--- config.mk ---
export PLATFORM = asap7
export DESIGN_NAME = riscv_muxn_pipe
export DESIGN_NICKNAME = d
export VERILOG_FILES = /design/src/rtl/riscv_muxn_pkg.sv /design/src/rtl/riscv_muxn_sel.sv /design/src/rtl/riscv_muxn_pipe.sv
export SDC_FILE = /design/constraint.sdc
export NUM_CORES = 1
export LEC_CHECK = 0
export BUFFER_PORTS_ARGS = -buffer_cell BUFx2_ASAP7_75t_R
export CELL_PAD_IN_SITES_DETAIL_PLACEMENT = 1
export CELL_PAD_IN_SITES_GLOBAL_PLACEMENT = 2
export CORE_AREA = 2 2 19.3 19.5
export CORNER = BC
export DETAILED_ROUTE_END_ITERATION = 12
export DIE_AREA = 0 0 21.3 21.5
export GPL_TIMING_DRIVEN = 1
export HOLD_SLACK_MARGIN = 12.0
export PLACE_DENSITY_LB_ADDON = 0.1
export SETUP_SLACK_MARGIN = 5.0
export SLEW_MARGIN = 40
export SYNTH_ARGS = -nofsm -noshare
export SYNTH_HDL_FRONTEND = slang
export SYNTH_SLANG_ARGS = --single-unit
--- constraint.sdc ---
# times in ps, capacitances in fF
create_clock -name i_riscv_muxn_clk -period 360 [get_ports i_riscv_muxn_clk]
set_input_delay 18 -clock i_riscv_muxn_clk [delete_from_list [all_inputs] [get_ports i_riscv_muxn_clk]]
set_output_delay 18 -clock i_riscv_muxn_clk [all_outputs]
set_load 5 [all_outputs]
--- src/rtl/riscv_muxn_pkg.sv ---
// Shared types, constants and helpers for the N-input registered operand select.
// Optional 2-entry skid buffer is enabled by defining RISCV_MUXN_SKID_EN.
package riscv_muxn_pkg;

   typedef enum logic [1:0] {EMPTY, FULL, SKID} muxn_state_t;

   localparam logic ZERO = 1'b0;

   // Select width for n inputs; never narrower than one bit.
   function automatic int unsigned muxn_sel_w(input int unsigned n);
      return (n < 2) ? 32'd1 : 32'($clog2(n));
   endfunction

endpackage

--- src/rtl/riscv_muxn_sel.sv ---
// Combinational N:1 selector; out-of-range select yields zero data and err set.
module riscv_muxn_sel
   import riscv_muxn_pkg::*;
#(
   parameter  int unsigned WIDTH  = 64,
   parameter  int unsigned NUM_IN = 4,
   localparam int unsigned SEL_W  = muxn_sel_w(NUM_IN)
) (
   input  logic [NUM_IN*WIDTH-1:0] data,
   input  logic [SEL_W-1:0]        sel,
   output logic [WIDTH-1:0]        sel_data_c,
   output logic                    err_c
);

   always_comb begin
      sel_data_c = {WIDTH{ZERO}};
      err_c      = 1'b1;
      for (int unsigned k = 0; k < NUM_IN; k++) begin
         if (32'(sel) == k) begin
            sel_data_c = data[k*WIDTH +: WIDTH];
            err_c      = 1'b0;
         end
      end
   end

endmodule

--- src/rtl/riscv_muxn_pipe.sv ---
// N-input operand select with a registered valid/ready output stage and flush.
// Define RISCV_MUXN_SKID_EN for a 2-entry skid buffer with a registered o_riscv_muxn_ready.
module riscv_muxn_pipe
   import riscv_muxn_pkg::*;
#(
   parameter  int unsigned WIDTH  = 64,
   parameter  int unsigned NUM_IN = 4,
   localparam int unsigned SEL_W  = muxn_sel_w(NUM_IN)
) (
   input  logic                    i_riscv_muxn_clk,
   input  logic                    i_riscv_muxn_rstn,
   input  logic [NUM_IN*WIDTH-1:0] i_riscv_muxn_in,
   input  logic [SEL_W-1:0]        i_riscv_muxn_sel,
   input  logic                    i_riscv_muxn_valid,
   output logic                    o_riscv_muxn_ready,
   output logic [WIDTH-1:0]        o_riscv_muxn_out,
   output logic                    o_riscv_muxn_err,
   output logic                    o_riscv_muxn_valid,
   input  logic                    i_riscv_muxn_ready,
   input  logic                    i_riscv_muxn_flush
);

   logic [WIDTH-1:0] sel_data_c;
   logic             sel_err_c;
   logic             accept_c;
   logic             xfer_c;

   riscv_muxn_sel #(
      .WIDTH  (WIDTH),
      .NUM_IN (NUM_IN)
   ) u_sel (
      .data       (i_riscv_muxn_in),
      .sel        (i_riscv_muxn_sel),
      .sel_data_c (sel_data_c),
      .err_c      (sel_err_c)
   );

   assign accept_c = i_riscv_muxn_valid & o_riscv_muxn_ready;
   assign xfer_c   = o_riscv_muxn_valid & i_riscv_muxn_ready;

`ifdef RISCV_MUXN_SKID_EN
   muxn_state_t      state;
   logic [WIDTH-1:0] skid_data;
   logic             skid_err;

   // Skid FSM: the skid slot only fills while downstream stalls, so ready can be a flop.
   always_ff @(posedge i_riscv_muxn_clk or negedge i_riscv_muxn_rstn) begin
      if (!i_riscv_muxn_rstn) begin
         state              <= EMPTY;
         o_riscv_muxn_out   <= '0;
         o_riscv_muxn_err   <= 1'b0;
         o_riscv_muxn_valid <= 1'b0;
         o_riscv_muxn_ready <= 1'b1;
         skid_data          <= '0;
         skid_err           <= 1'b0;
      end else if (i_riscv_muxn_flush) begin
         state              <= EMPTY;
         o_riscv_muxn_valid <= 1'b0;
         o_riscv_muxn_ready <= 1'b1;
      end else begin
         case (state)
            EMPTY: begin
               if (accept_c) begin
                  state              <= FULL;
                  o_riscv_muxn_valid <= 1'b1;
                  o_riscv_muxn_out   <= sel_data_c;
                  o_riscv_muxn_err   <= sel_err_c;
               end
            end
            FULL: begin
               if (accept_c && xfer_c) begin
                  o_riscv_muxn_out <= sel_data_c;
                  o_riscv_muxn_err <= sel_err_c;
               end else if (accept_c) begin
                  state              <= SKID;
                  o_riscv_muxn_ready <= 1'b0;
                  skid_data          <= sel_data_c;
                  skid_err           <= sel_err_c;
               end else if (xfer_c) begin
                  state              <= EMPTY;
                  o_riscv_muxn_valid <= 1'b0;
               end
            end
            SKID: begin
               if (xfer_c) begin
                  state              <= FULL;
                  o_riscv_muxn_ready <= 1'b1;
                  o_riscv_muxn_out   <= skid_data;
                  o_riscv_muxn_err   <= skid_err;
               end
            end
            default: begin
               state              <= EMPTY;
               o_riscv_muxn_valid <= 1'b0;
               o_riscv_muxn_ready <= 1'b1;
            end
         endcase
      end
   end
`else
   // Single stage: a held item may be replaced on the same edge it drains.
   assign o_riscv_muxn_ready = ~o_riscv_muxn_valid | i_riscv_muxn_ready;

   always_ff @(posedge i_riscv_muxn_clk or negedge i_riscv_muxn_rstn) begin
      if (!i_riscv_muxn_rstn) begin
         o_riscv_muxn_out   <= '0;
         o_riscv_muxn_err   <= 1'b0;
         o_riscv_muxn_valid <= 1'b0;
      end else if (i_riscv_muxn_flush) begin
         o_riscv_muxn_valid <= 1'b0;
      end else if (accept_c) begin
         o_riscv_muxn_valid <= 1'b1;
         o_riscv_muxn_out   <= sel_data_c;
         o_riscv_muxn_err   <= sel_err_c;
      end else if (xfer_c) begin
         o_riscv_muxn_valid <= 1'b0;
      end
   end
`endif

endmodule

Word-level counts from Yosys, hierarchy flattened --
Index checks and enable logic that the tools add are counted.
Word-level totals: logic and storage cells 25, register bits 66
Operators by class: mux-type cells 11, equality and inequality tests 3, reduce and logical (&&, ||, !) cells 3, bitwise gates (word level) 5
Operator list (number):
- two-way mux 64 bit | 4
- two-way mux 1 bit | 7
- == test 2 bit, second input constant | 2
- nonzero test 3 bit | 1
- AND 1 bit | 2
- == test 2 x 1 -> 1 bit, second input constant | 1
- logical NOT 2 bit | 1
- NOT 1 bit | 2
- AND reduction 2 bit | 1
- bitwise OR 1 bit | 1

Depth between registers and ports, before layout --
Gate-level depths: netlist of the first run.
depth after elaboration 5, mapped depth 6

Hierarchy --
A second synthesis of the first run with hierarchy kept.
Second synthesis, totals: cells, all modules 789, area, all modules 92.058 µm²
Modules (own cells, without submodules):
- riscv_muxn_sel | area an instance 46.700 µm², instances 1, cells an instance 493
- riscv_muxn_pipe | area an instance 45.358 µm², instances 1, cells an instance 296

Least setup slack after synthesis of the first run --
No wires, ideal clock.
kind register -> register, start point register o_riscv_muxn_valid, end point register o_riscv_muxn_out[10], path slack 207.7 ps, setup time 14.7 ps, cell stages (with the launch flop) 6, required time 345.3 ps, data arrival time 137.6 ps, cell sequence DFFASRHQNx1 -> NOR2x2 -> BUFx6f -> BUFx4f -> OA31x2 -> AO31x2
On the way: longest elaborated chain between the ends 4
RTL lines:
- start: declaration | RTL line riscv_muxn_pipe.sv:18 | output logic o_riscv_muxn_valid,
- start signal: assignment | RTL line riscv_muxn_pipe.sv:108 | o_riscv_muxn_valid <= 1'b0;
- start signal: assignment | RTL line riscv_muxn_pipe.sv:110 | o_riscv_muxn_valid <= 1'b0;
- start signal: assignment | RTL line riscv_muxn_pipe.sv:112 | o_riscv_muxn_valid <= 1'b1;
- NOT 1 bit | RTL line riscv_muxn_pipe.sv:102 | assign o_riscv_muxn_ready = ~o_riscv_muxn_valid | i_riscv_muxn_ready;
- bitwise OR 1 bit | RTL line riscv_muxn_pipe.sv:102
- AND 1 bit | RTL line riscv_muxn_pipe.sv:38 | assign accept_c = i_riscv_muxn_valid & o_riscv_muxn_ready;
- AND reduction 2 bit (no source line)
- end signal: assignment | RTL line riscv_muxn_pipe.sv:113 | o_riscv_muxn_out <= sel_data_c;
- end: declaration | RTL line riscv_muxn_pipe.sv:16 | output logic [WIDTH-1:0] o_riscv_muxn_out,
No other way between the ends. A chain may end at the register's enable or synchronous reset.

Worst setup path in the final report of the first run --
Ends and elaborated chain as after synthesis.

==> results.yml, run 1 <==
layout:
  syn2layout_area_growth_pct: 46.7
  fillerInstances: 2077
  drive_gt1_share_pct: 84.4
  final_util_pct: 53.8
  nets: 1530
  layout_common_cells: "BUFx2 (651), AO211x2 (128), AND2x2 (78)"
  antenna_cells: 0
  final_common_cell: "BUFx2"
  stdcell_area_um2: 160
sta:
  tightest_slew_ps: 131
  setup_violations: 0
  skew_ps: 2.33
  layout_setup_ws_ps: 135
  fmax_mhz: 4440
  final_max_slew_viol_count: 0
  fin_crit_ps: 225
  hold_viol: 0
  post-route-period-util_pct: 62.6
  grt_setup_unrepaired: "no"
  fin_tns_setup_ps: 0
  slew_headroom_pct: 59.1
critical_path:
  critPathTopFamily: "simple AND/OR/NAND/NOR gates"
  reg2reg_to: "o_riscv_muxn_out[10]"
  worstPathArrival_ps: 258
  path_cells: "NOR2x2 -> BUFx6f -> OA31x2 -> AO31x2 -> BUFx2"
  slowest_stage: "NOR2x2"
  ff2ff_path_depth: 5
  cp.buffers_inverters: 2
  r2r_slack_ps: 135
  worstSetupEndpointType: "flop"
  cp_max_fo: 28
  required_ps: 393
  critPathKind: "reg2reg"
  slowest_delay_ps: 56
  cp-start-kind: "flop"
  worstReg2RegStart: "o_riscv_muxn_valid"
clocking:
  post-cts-setup-buffer-count: 0
  clk_latency_ps: 46
  ctsResizeCount: 0
  root_buffer: "BUFx4"
  clk_pin_slew_ps: 15
  numCtsBuffers: 9
  cts_tree: "done"
  clock-sinks: 65
  cts_hold_buf: 218
  clock_path_buffers: 2
  cts-htree-levels: 3
worst_hold_path:
  hold_path.class: "in2reg"
  min-delay-start: "i_riscv_muxn_flush"
  min_to: "o_riscv_muxn_valid"
  hold-path-cell-count: 5
placed_design:
  pre_cts_slack_ps: 150
  place_area_um2: 133
  io_buffers: 328
  gp_congestion: 0.577
  hpwlAfterDp_um: 2560
die:
  top_level_ports: 330
  die_area_um2: 458
  start_util_pct: 36.7
  rows: 64
  die_y_um: 21.5
  die_x_um: 21.3
  core_area_um2: 298
route:
  drc_errors: 0
  dr.pass1.iters: 4
  avgRoutedWirePerCell_um: 2.54
  postRouteWirelength_um: 3560
  drt_iter0_markers: 81
  ant_nets: 0
  via_count: 8706
  viasPerCell: 6.22
yosys:
  yosysWarningCount: 1
  syn-cell-area_um2: 109
  synth_cell_types: 20
  netlist_instances: 594
  ys_ff_latch: 65
  ys_seq_area_share_pct: 22.6
  synth_area_per_cell_um2: 0.184
power:
  power_switching_w: 0.000432
  combPwrFrac_pct: 56.0
  p_seq_share_pct: 24.1
  leakage_nw: 79.4
  power_w: 0.00123
  p_per_area_nw_per_um2: 7690
  power_frac_clock_pct: 19.9
  vdd_drop_max_mv: 1.92
  p_int_w: 0.000799
  switching_share_pct: 35.1
grt:
  busiest_layer: "M3"
  grt_usage_pct: 8.83
  grt_use_m2_pct: 16.0
  grt_use_m4_pct: 4.50
  grt_pass1_vias: 8556
  grt_max_degree: 114
  m3_usage_pct: 18.2
  grt_pass1_wl_um: 5040
  grt_overflow: 0
run:
  drv_cap: 0
run_status:
  status: "finished clean"
-- through the flow --
stage	hold slack (ps)	std cells
final	14.0	1400
after global routing	11.8	1400
after CTS	-1.75	1292
after detailed placement	38.8	1058
after global placement	38.3	1058
after floorplan	1.10	658
-- routing by layer --
metal  part of all wire [%]  wire [um]
M2                       34       1200
M3                       47       1690
M4                       11        382
M5                      8.0        286
M6                        0          0
M7                        0          0
-- logic make-up (layout without fill, tap and decap cells) --
logic type | after synthesis | after routing | synth area share, %
compound gates | 258 | 258 | 54.1
buf+inv | 140 | 754 | 10.2
flops | 65 | 65 | 22.6
other cells | 2 | 66 | 0.0801
simple gates | 129 | 129 | 13.1
-- worst max path at each step --
stage / from / to / slack [ps] / cells after the start
6_report: o_riscv_muxn_valid / o_riscv_muxn_out[10] / 135 / 5
5_1_grt: o_riscv_muxn_valid / o_riscv_muxn_out[4] / 127 / 5
4_1_cts: o_riscv_muxn_valid / o_riscv_muxn_out[16] / 135 / 5
3_5_place_dp: o_riscv_muxn_valid / o_riscv_muxn_out[16] / 150 / 4
3_3_place_gp: o_riscv_muxn_valid / o_riscv_muxn_out[20] / 154 / 4
2_1_floorplan: o_riscv_muxn_valid / o_riscv_muxn_out[10] / 208 / 5
-- state kept, by name, summed over array words and instances (netlist names) --
signal,cells
o_riscv_muxn_valid,1
o_riscv_muxn_out,64
-- power by group through the flow --
stage,Sequential (W),Combinational (W),Clock [W]
after global placement,0.000302,0.000568,0
after detailed placement,0.000303,0.000572,0
final,0.000297,0.000689,0.000245
after floorplan,0.000301,0.000421,0
after CTS,0.000297,0.000657,0.000249
after global routing,0.000299,0.000717,0.000258
-- cells in the mapped netlist --
master	instances	area (um^2)
AND2x2	78	6.82
AND2x4	50	7.29
AO211x2	128	29.9
AO31x2	64	14.9
BUFx12f	9	2.36
BUFx2	35	2.55
BUFx3	10	0.875
BUFx4f	4	0.467
BUFx6f	12	1.75
DFFASRHQNx1	65	24.6
INVx1	67	2.93
INVx2	1	0.0583
INVx3	1	0.0729
INVx4	1	0.0875
NOR2x2	1	0.146
OA211x2	1	0.117
OA21x2	1	0.102
OA31x2	64	14.0
TIEHIx1	1	0.0437
TIELOx1	1	0.0437
-- worst reg2reg max path: cells and delay by family, from the launching register on --
kind,cells,stage delay (ps)
AND/OR/NAND/NOR,1,57
buffers and inverters,2,53
AO/OA/AOI/OAI,2,50
flip-flops,1,52
-- cell type report --
cell class	count	area, um^2	area share (%)
well taps	128	3.73	2.33
multi-input cells	387	73.3	45.8
clock buffers	16	2.11	1.32
tie cells	66	2.89	1.80
flip-flops and latches	65	24.6	15.4
repair buffers	668	50.3	31.4
inverters	70	3.15	1.97
Power figures use the tool's default switching activity.
==> inputs of run 2 (changes only) <==
CORE_AREA = 2 2 20.1 20.3   (was 2 2 19.3 19.5)
DIE_AREA = 0 0 22.1 22.3   (was 0 0 21.3 21.5)
clock period = 220 ps   (was 360 ps; I/O delays follow)
==> results.yml, run 2 (synthesis gave the netlist of run 1 again) <==
power:
  p_per_area_nw_per_um2: 11900
  vdd_drop_max_mv: 3.21
  leakage_nw: 83.3
clocking:
  clock-sinks: 65
  cts-htree-levels: 3
  cts_tree: "done"
  clk_latency_ps: 46
  root_buffer: "BUFx4"
  clk_pin_slew_ps: 17
  ctsResizeCount: 0
  clock_path_buffers: 2
  numCtsBuffers: 9
route:
  postRouteWirelength_um: 3720
  drc_errors: 0
  via_count: 9016
  dr.pass1.iters: 4
  avgRoutedWirePerCell_um: 2.53
  wl_m3_um: 1710
  viasPerCell: 6.13
  wl_m4_um: 383
  ant_nets: 0
  routedLengthm2_um: 1260
  drt_iter0_markers: 111
critical_path:
  cp_max_fo: 25
  worstPathArrival_ps: 236
  worstSetupEndpointType: "flop"
  slowest_stage: "DFFASRHQNx1"
  required_ps: 254
  r2r_slack_ps: 18
  critPathKind: "reg2reg"
  cp-start-kind: "flop"
  critPathTopFamily: "compound AO/OA/AOI/OAI gates"
  slowest_delay_ps: 52
  path_cells: "OA211x2 -> BUFx6f -> AO31x2 -> BUFx2"
  cp.buffers_inverters: 2
grt:
  grt_pass1_wl_um: 5320
  grt_overflow: 0
  grt_pass1_vias: 8907
  grt_usage_pct: 8.71
  grt_max_degree: 65
layout:
  largest_register_ffs: 64
  regMostFlops: "o_riscv_muxn_out"
  layout_common_cells: "BUFx2 (704), AO211x2 (128), AND2x2 (78)"
  drive_gt1_share_pct: 85.2
  syn2layout_area_growth_pct: 51.3
  largestRegisters: "o_riscv_muxn_out x64, o_riscv_muxn_valid x1"
  final_util_pct: 50.6
  antenna_cells: 0
  stdcell_area_um2: 165
  nets: 1598
  final_common_cell: "BUFx2"
die:
  start_util_pct: 33.5
  rows: 67
  die_area_um2: 493
  core_area_um2: 326
  die_x_um: 22.1
  die_y_um: 22.3
  top_level_ports: 330
sta:
  slew_headroom_pct: 60.3
  fin_crit_ps: 202
  setup_violations: 0
  tightest_slew_ps: 127
  grt_setup_unrepaired: "no"
  skew_ps: 2.13
  final_max_slew_viol_count: 0
  fin_tns_setup_ps: 0
  post-route-period-util_pct: 91.9
  fmax_mhz: 4950
  hold_viol: 0
placed_design:
  hpwlAfterDp_um: 2820
  gp_congestion: 0.581
  place_area_um2: 136
  io_buffers: 328
worst_hold_path:
  hold_path.class: "in2reg"
run_status:
  status: "finished clean"
run:
  drv_cap: 0
-- run 2: cell types whose count changed in the layout (fill, tap and decap cells not counted), sizes merged --
cell,before,now
INV,70,72
BUF,684,748
-- run 2: path summary, 6_finish.rpt --
kind,start,depth (start not counted),endpoint
min in group asynchronous,i_riscv_muxn_rstn,6,o_riscv_muxn_out[37]
max in group asynchronous,i_riscv_muxn_rstn,7,o_riscv_muxn_out[9]
worst min register to register,o_riscv_muxn_out[46],4,o_riscv_muxn_out[46]
worst max register to register,o_riscv_muxn_valid,4,o_riscv_muxn_out[22]
worst max-delay path,o_riscv_muxn_valid,4,o_riscv_muxn_out[22]
worst min-delay path,i_riscv_muxn_in[246],5,o_riscv_muxn_out[54]
-- run 2: repair_timing --
item | CTS | global route
setup endpoints to repair | 0 | 1
hold buffers | 220 | 156
setup buffers | 0 | 3
endpoints found under the hold margin | 130 | 65
-- run 2: worst reg2reg max path: cells and delay by family, from the launching register on --
kind | cells | stage delay, ps
flops | 1 | 52
compound gates | 2 | 89
buf+inv | 2 | 49
-- run 2: routing by layer --
metal	GRT usage (%)	up-vias	part of all wire, %
M1	-	3572	-
M2	16.4	4750	34
M3	16.6	473	46
M4	4.29	211	10
M5	5.41	8	9.7
M6	0.189	2	0.19
M7	0.0678	-	0.054
-- run 2: report_power, final --
group / switching, W / leakage, nW / total [W] / internal [W]
sequential: 0.0000235 / 7.43 / 0.000485 / 0.000462
combinational: 0.000532 / 74.6 / 0.00116 / 0.000632
clock: 0.000164 / 1.22 / 0.000323 / 0.000159
total: 0.000720 / 83.3 / 0.00197 / 0.00125
-- run 2: layout make-up --
| cell class | instances | area (um^2) |
|---|---|---|
| inverter | 70 | 3.15 |
| tap | 134 | 3.91 |
| fill | 2267 | 161 |
| clock inverter | 2 | 0.160 |
| multi-input combinational | 387 | 73.3 |
| timing repair buffer | 736 | 55.8 |
| sequential | 65 | 24.6 |
| tie | 66 | 2.89 |
| clock buffer | 12 | 1.40 |
-- run 2: stage by stage --
step	std cells	power (W)	setup slack (ps)	hold WS (ps)
floorplan	658	0.00118	67.7	-5.90
global placement	1078	0.00144	44.5	15.8
detailed placement	1078	0.00145	42.2	15.7
CTS	1312	0.00191	8.23	-9.04
global route	1472	0.00205	14.5	11.9
finish	1472	0.00197	17.8	13.9
==> inputs of run 3 (changes only) <==
CORE_AREA = 2 2 16.8 24.3   (was 2 2 20.1 20.3)
DIE_AREA = 0 0 18.8 26.3   (was 0 0 22.1 22.3)
==> results.yml, run 3 (synthesis gave the netlist of run 1 again) <==
route:
  drt_iter0_markers: 54
  avgRoutedWirePerCell_um: 2.48
  dr.pass1.iters: 4
  postRouteWirelength_um: 3610
  via_count: 8704
  viasPerCell: 5.99
  drc_errors: 0
  wl_m3_um: 1650
  wl_m4_um: 435
  routedLengthm2_um: 1230
  ant_nets: 0
placed_design:
  place_area_um2: 136
  io_buffers: 328
  gp_congestion: 0.576
  pre_cts_slack_ps: 48.0
  hpwlAfterDp_um: 2800
grt:
  grt_overflow: 0
  busiest_layer: "M3"
  m3_usage_pct: 16.6
  grt_pass1_vias: 8985
  grt_max_degree: 41
  grt_usage_pct: 8.62
  grt_use_m2_pct: 15.8
  grt_pass1_wl_um: 5260
  grt_use_m4_pct: 5.01
critical_path:
  worstPathArrival_ps: 219
  slowest_delay_ps: 51
  required_ps: 247
  path_cells: "NOR2x2 -> BUFx6f -> OA31x2 -> AO31x2 -> BUFx2"
  worstSetupEndpointType: "flop"
  critPathKind: "reg2reg"
  cp_max_fo: 35
  cp-start-kind: "flop"
  slowest_stage: "DFFASRHQNx1"
clocking:
  clk_pin_slew_ps: 11
  cts-htree-levels: 3
  clock_path_buffers: 2
  post-cts-setup-buffer-count: 0
  clk_latency_ps: 41
  cts_tree: "done"
  numCtsBuffers: 9
  clock-sinks: 65
  root_buffer: "BUFx8"
sta:
  tightest_slew_ps: 132
  layout_setup_ws_ps: 28.2
  fin_hold_ws_ps: 13.6
  post-route-period-util_pct: 87.2
  setup_violations: 0
  final_max_slew_viol_count: 0
  skew_ps: 1.47
  grt_setup_unrepaired: "no"
  fmax_mhz: 5210
  slew_headroom_pct: 58.7
  fin_crit_ps: 192
  fin_tns_setup_ps: 0
  hold_viol: 0
die:
  core_area_um2: 326
  rows: 82
  start_util_pct: 33.4
  die_area_um2: 494
  die_x_um: 18.8
  die_y_um: 26.3
  top_level_ports: 330
run_status:
  status: "finished clean"
layout:
  drive_gt1_share_pct: 84.7
  syn2layout_area_growth_pct: 48.8
  layout_common_cells: "BUFx2 (656), AO211x2 (128), AND2x2 (78)"
  largestRegisters: "o_riscv_muxn_out x64, o_riscv_muxn_valid x1"
  stdcell_area_um2: 162
  final_common_cell: "BUFx2"
  largest_register_ffs: 64
  final_util_pct: 49.8
  antenna_cells: 0
  nets: 1550
  regMostFlops: "o_riscv_muxn_out"
  fillerInstances: 2224
power:
  p_per_area_nw_per_um2: 12500
  leakage_nw: 80.2
  vdd_drop_max_mv: 3.71
run:
  drv_cap: 0
worst_hold_path:
  hold_path.class: "in2reg"
## run 3: cell count changes in the layout (fill, tap and decap cells not counted), sizes merged
cell and delta:
BUF -46, INV -2
## run 3: repair_timing
item,CTS,global route
gates resized for setup,0,0
hold buffers,227,99
endpoints found under the hold margin,83,65
## run 3: through the flow
step,power [W],instances
floorplan,0.00118,658
global placement,0.00143,1114
detailed placement,0.00144,1114
CTS,0.00199,1355
global route,0.00210,1454
finish,0.00202,1454
## run 3: area by class of cell
type	count	area, um^2	area share (%)
Sequential cell	65	24.6	15.2
Tap cell	164	4.78	2.94
Timing Repair Buffer	688	51.5	31.7
Clock buffer	14	2.14	1.32
Multi-Input combinational cell	387	73.3	45.1
Inverter	70	3.15	1.94
Tie cell	66	2.89	1.78
## run 3: layer usage
metal	vias to the layer above	share of wire, %
M7	-	0
M6	0	0
M5	0	8.4
M4	165	12
M3	456	46
M2	4607	34
M1	3476	-
## run 3: power by group
group	leakage [nW]	internal (W)	switching, W
Combinational	70.9	0.000609	0.000522
Clock	1.80	0.000242	0.000160
Sequential	7.43	0.000464	0.0000248
Total	80.2	0.00131	0.000707
## run 3: worst max-delay path, delay by kind of cell, from the launching register on
family | cells | cell delay, ps
buffers and inverters | 2 | 36
flip-flops | 1 | 51
AND/OR/NAND/NOR | 1 | 13
AO/OA/AOI/OAI | 2 | 52
## run 3: path summary, 6_finish.rpt
kind | start | to | slack [ps] | cells after the start
min reg2reg | o_riscv_muxn_out[43] | o_riscv_muxn_out[43] | 71 | 4
max | o_riscv_muxn_valid | o_riscv_muxn_out[6] | 28 | 5
min in group asynchronous | i_riscv_muxn_rstn | o_riscv_muxn_out[56] | 24 | 5
max in group asynchronous | i_riscv_muxn_rstn | o_riscv_muxn_out[22] | 161 | 5
min | i_riscv_muxn_in[22] | o_riscv_muxn_out[22] | 14 | 4
max reg2reg | o_riscv_muxn_valid | o_riscv_muxn_out[6] | 28 | 5
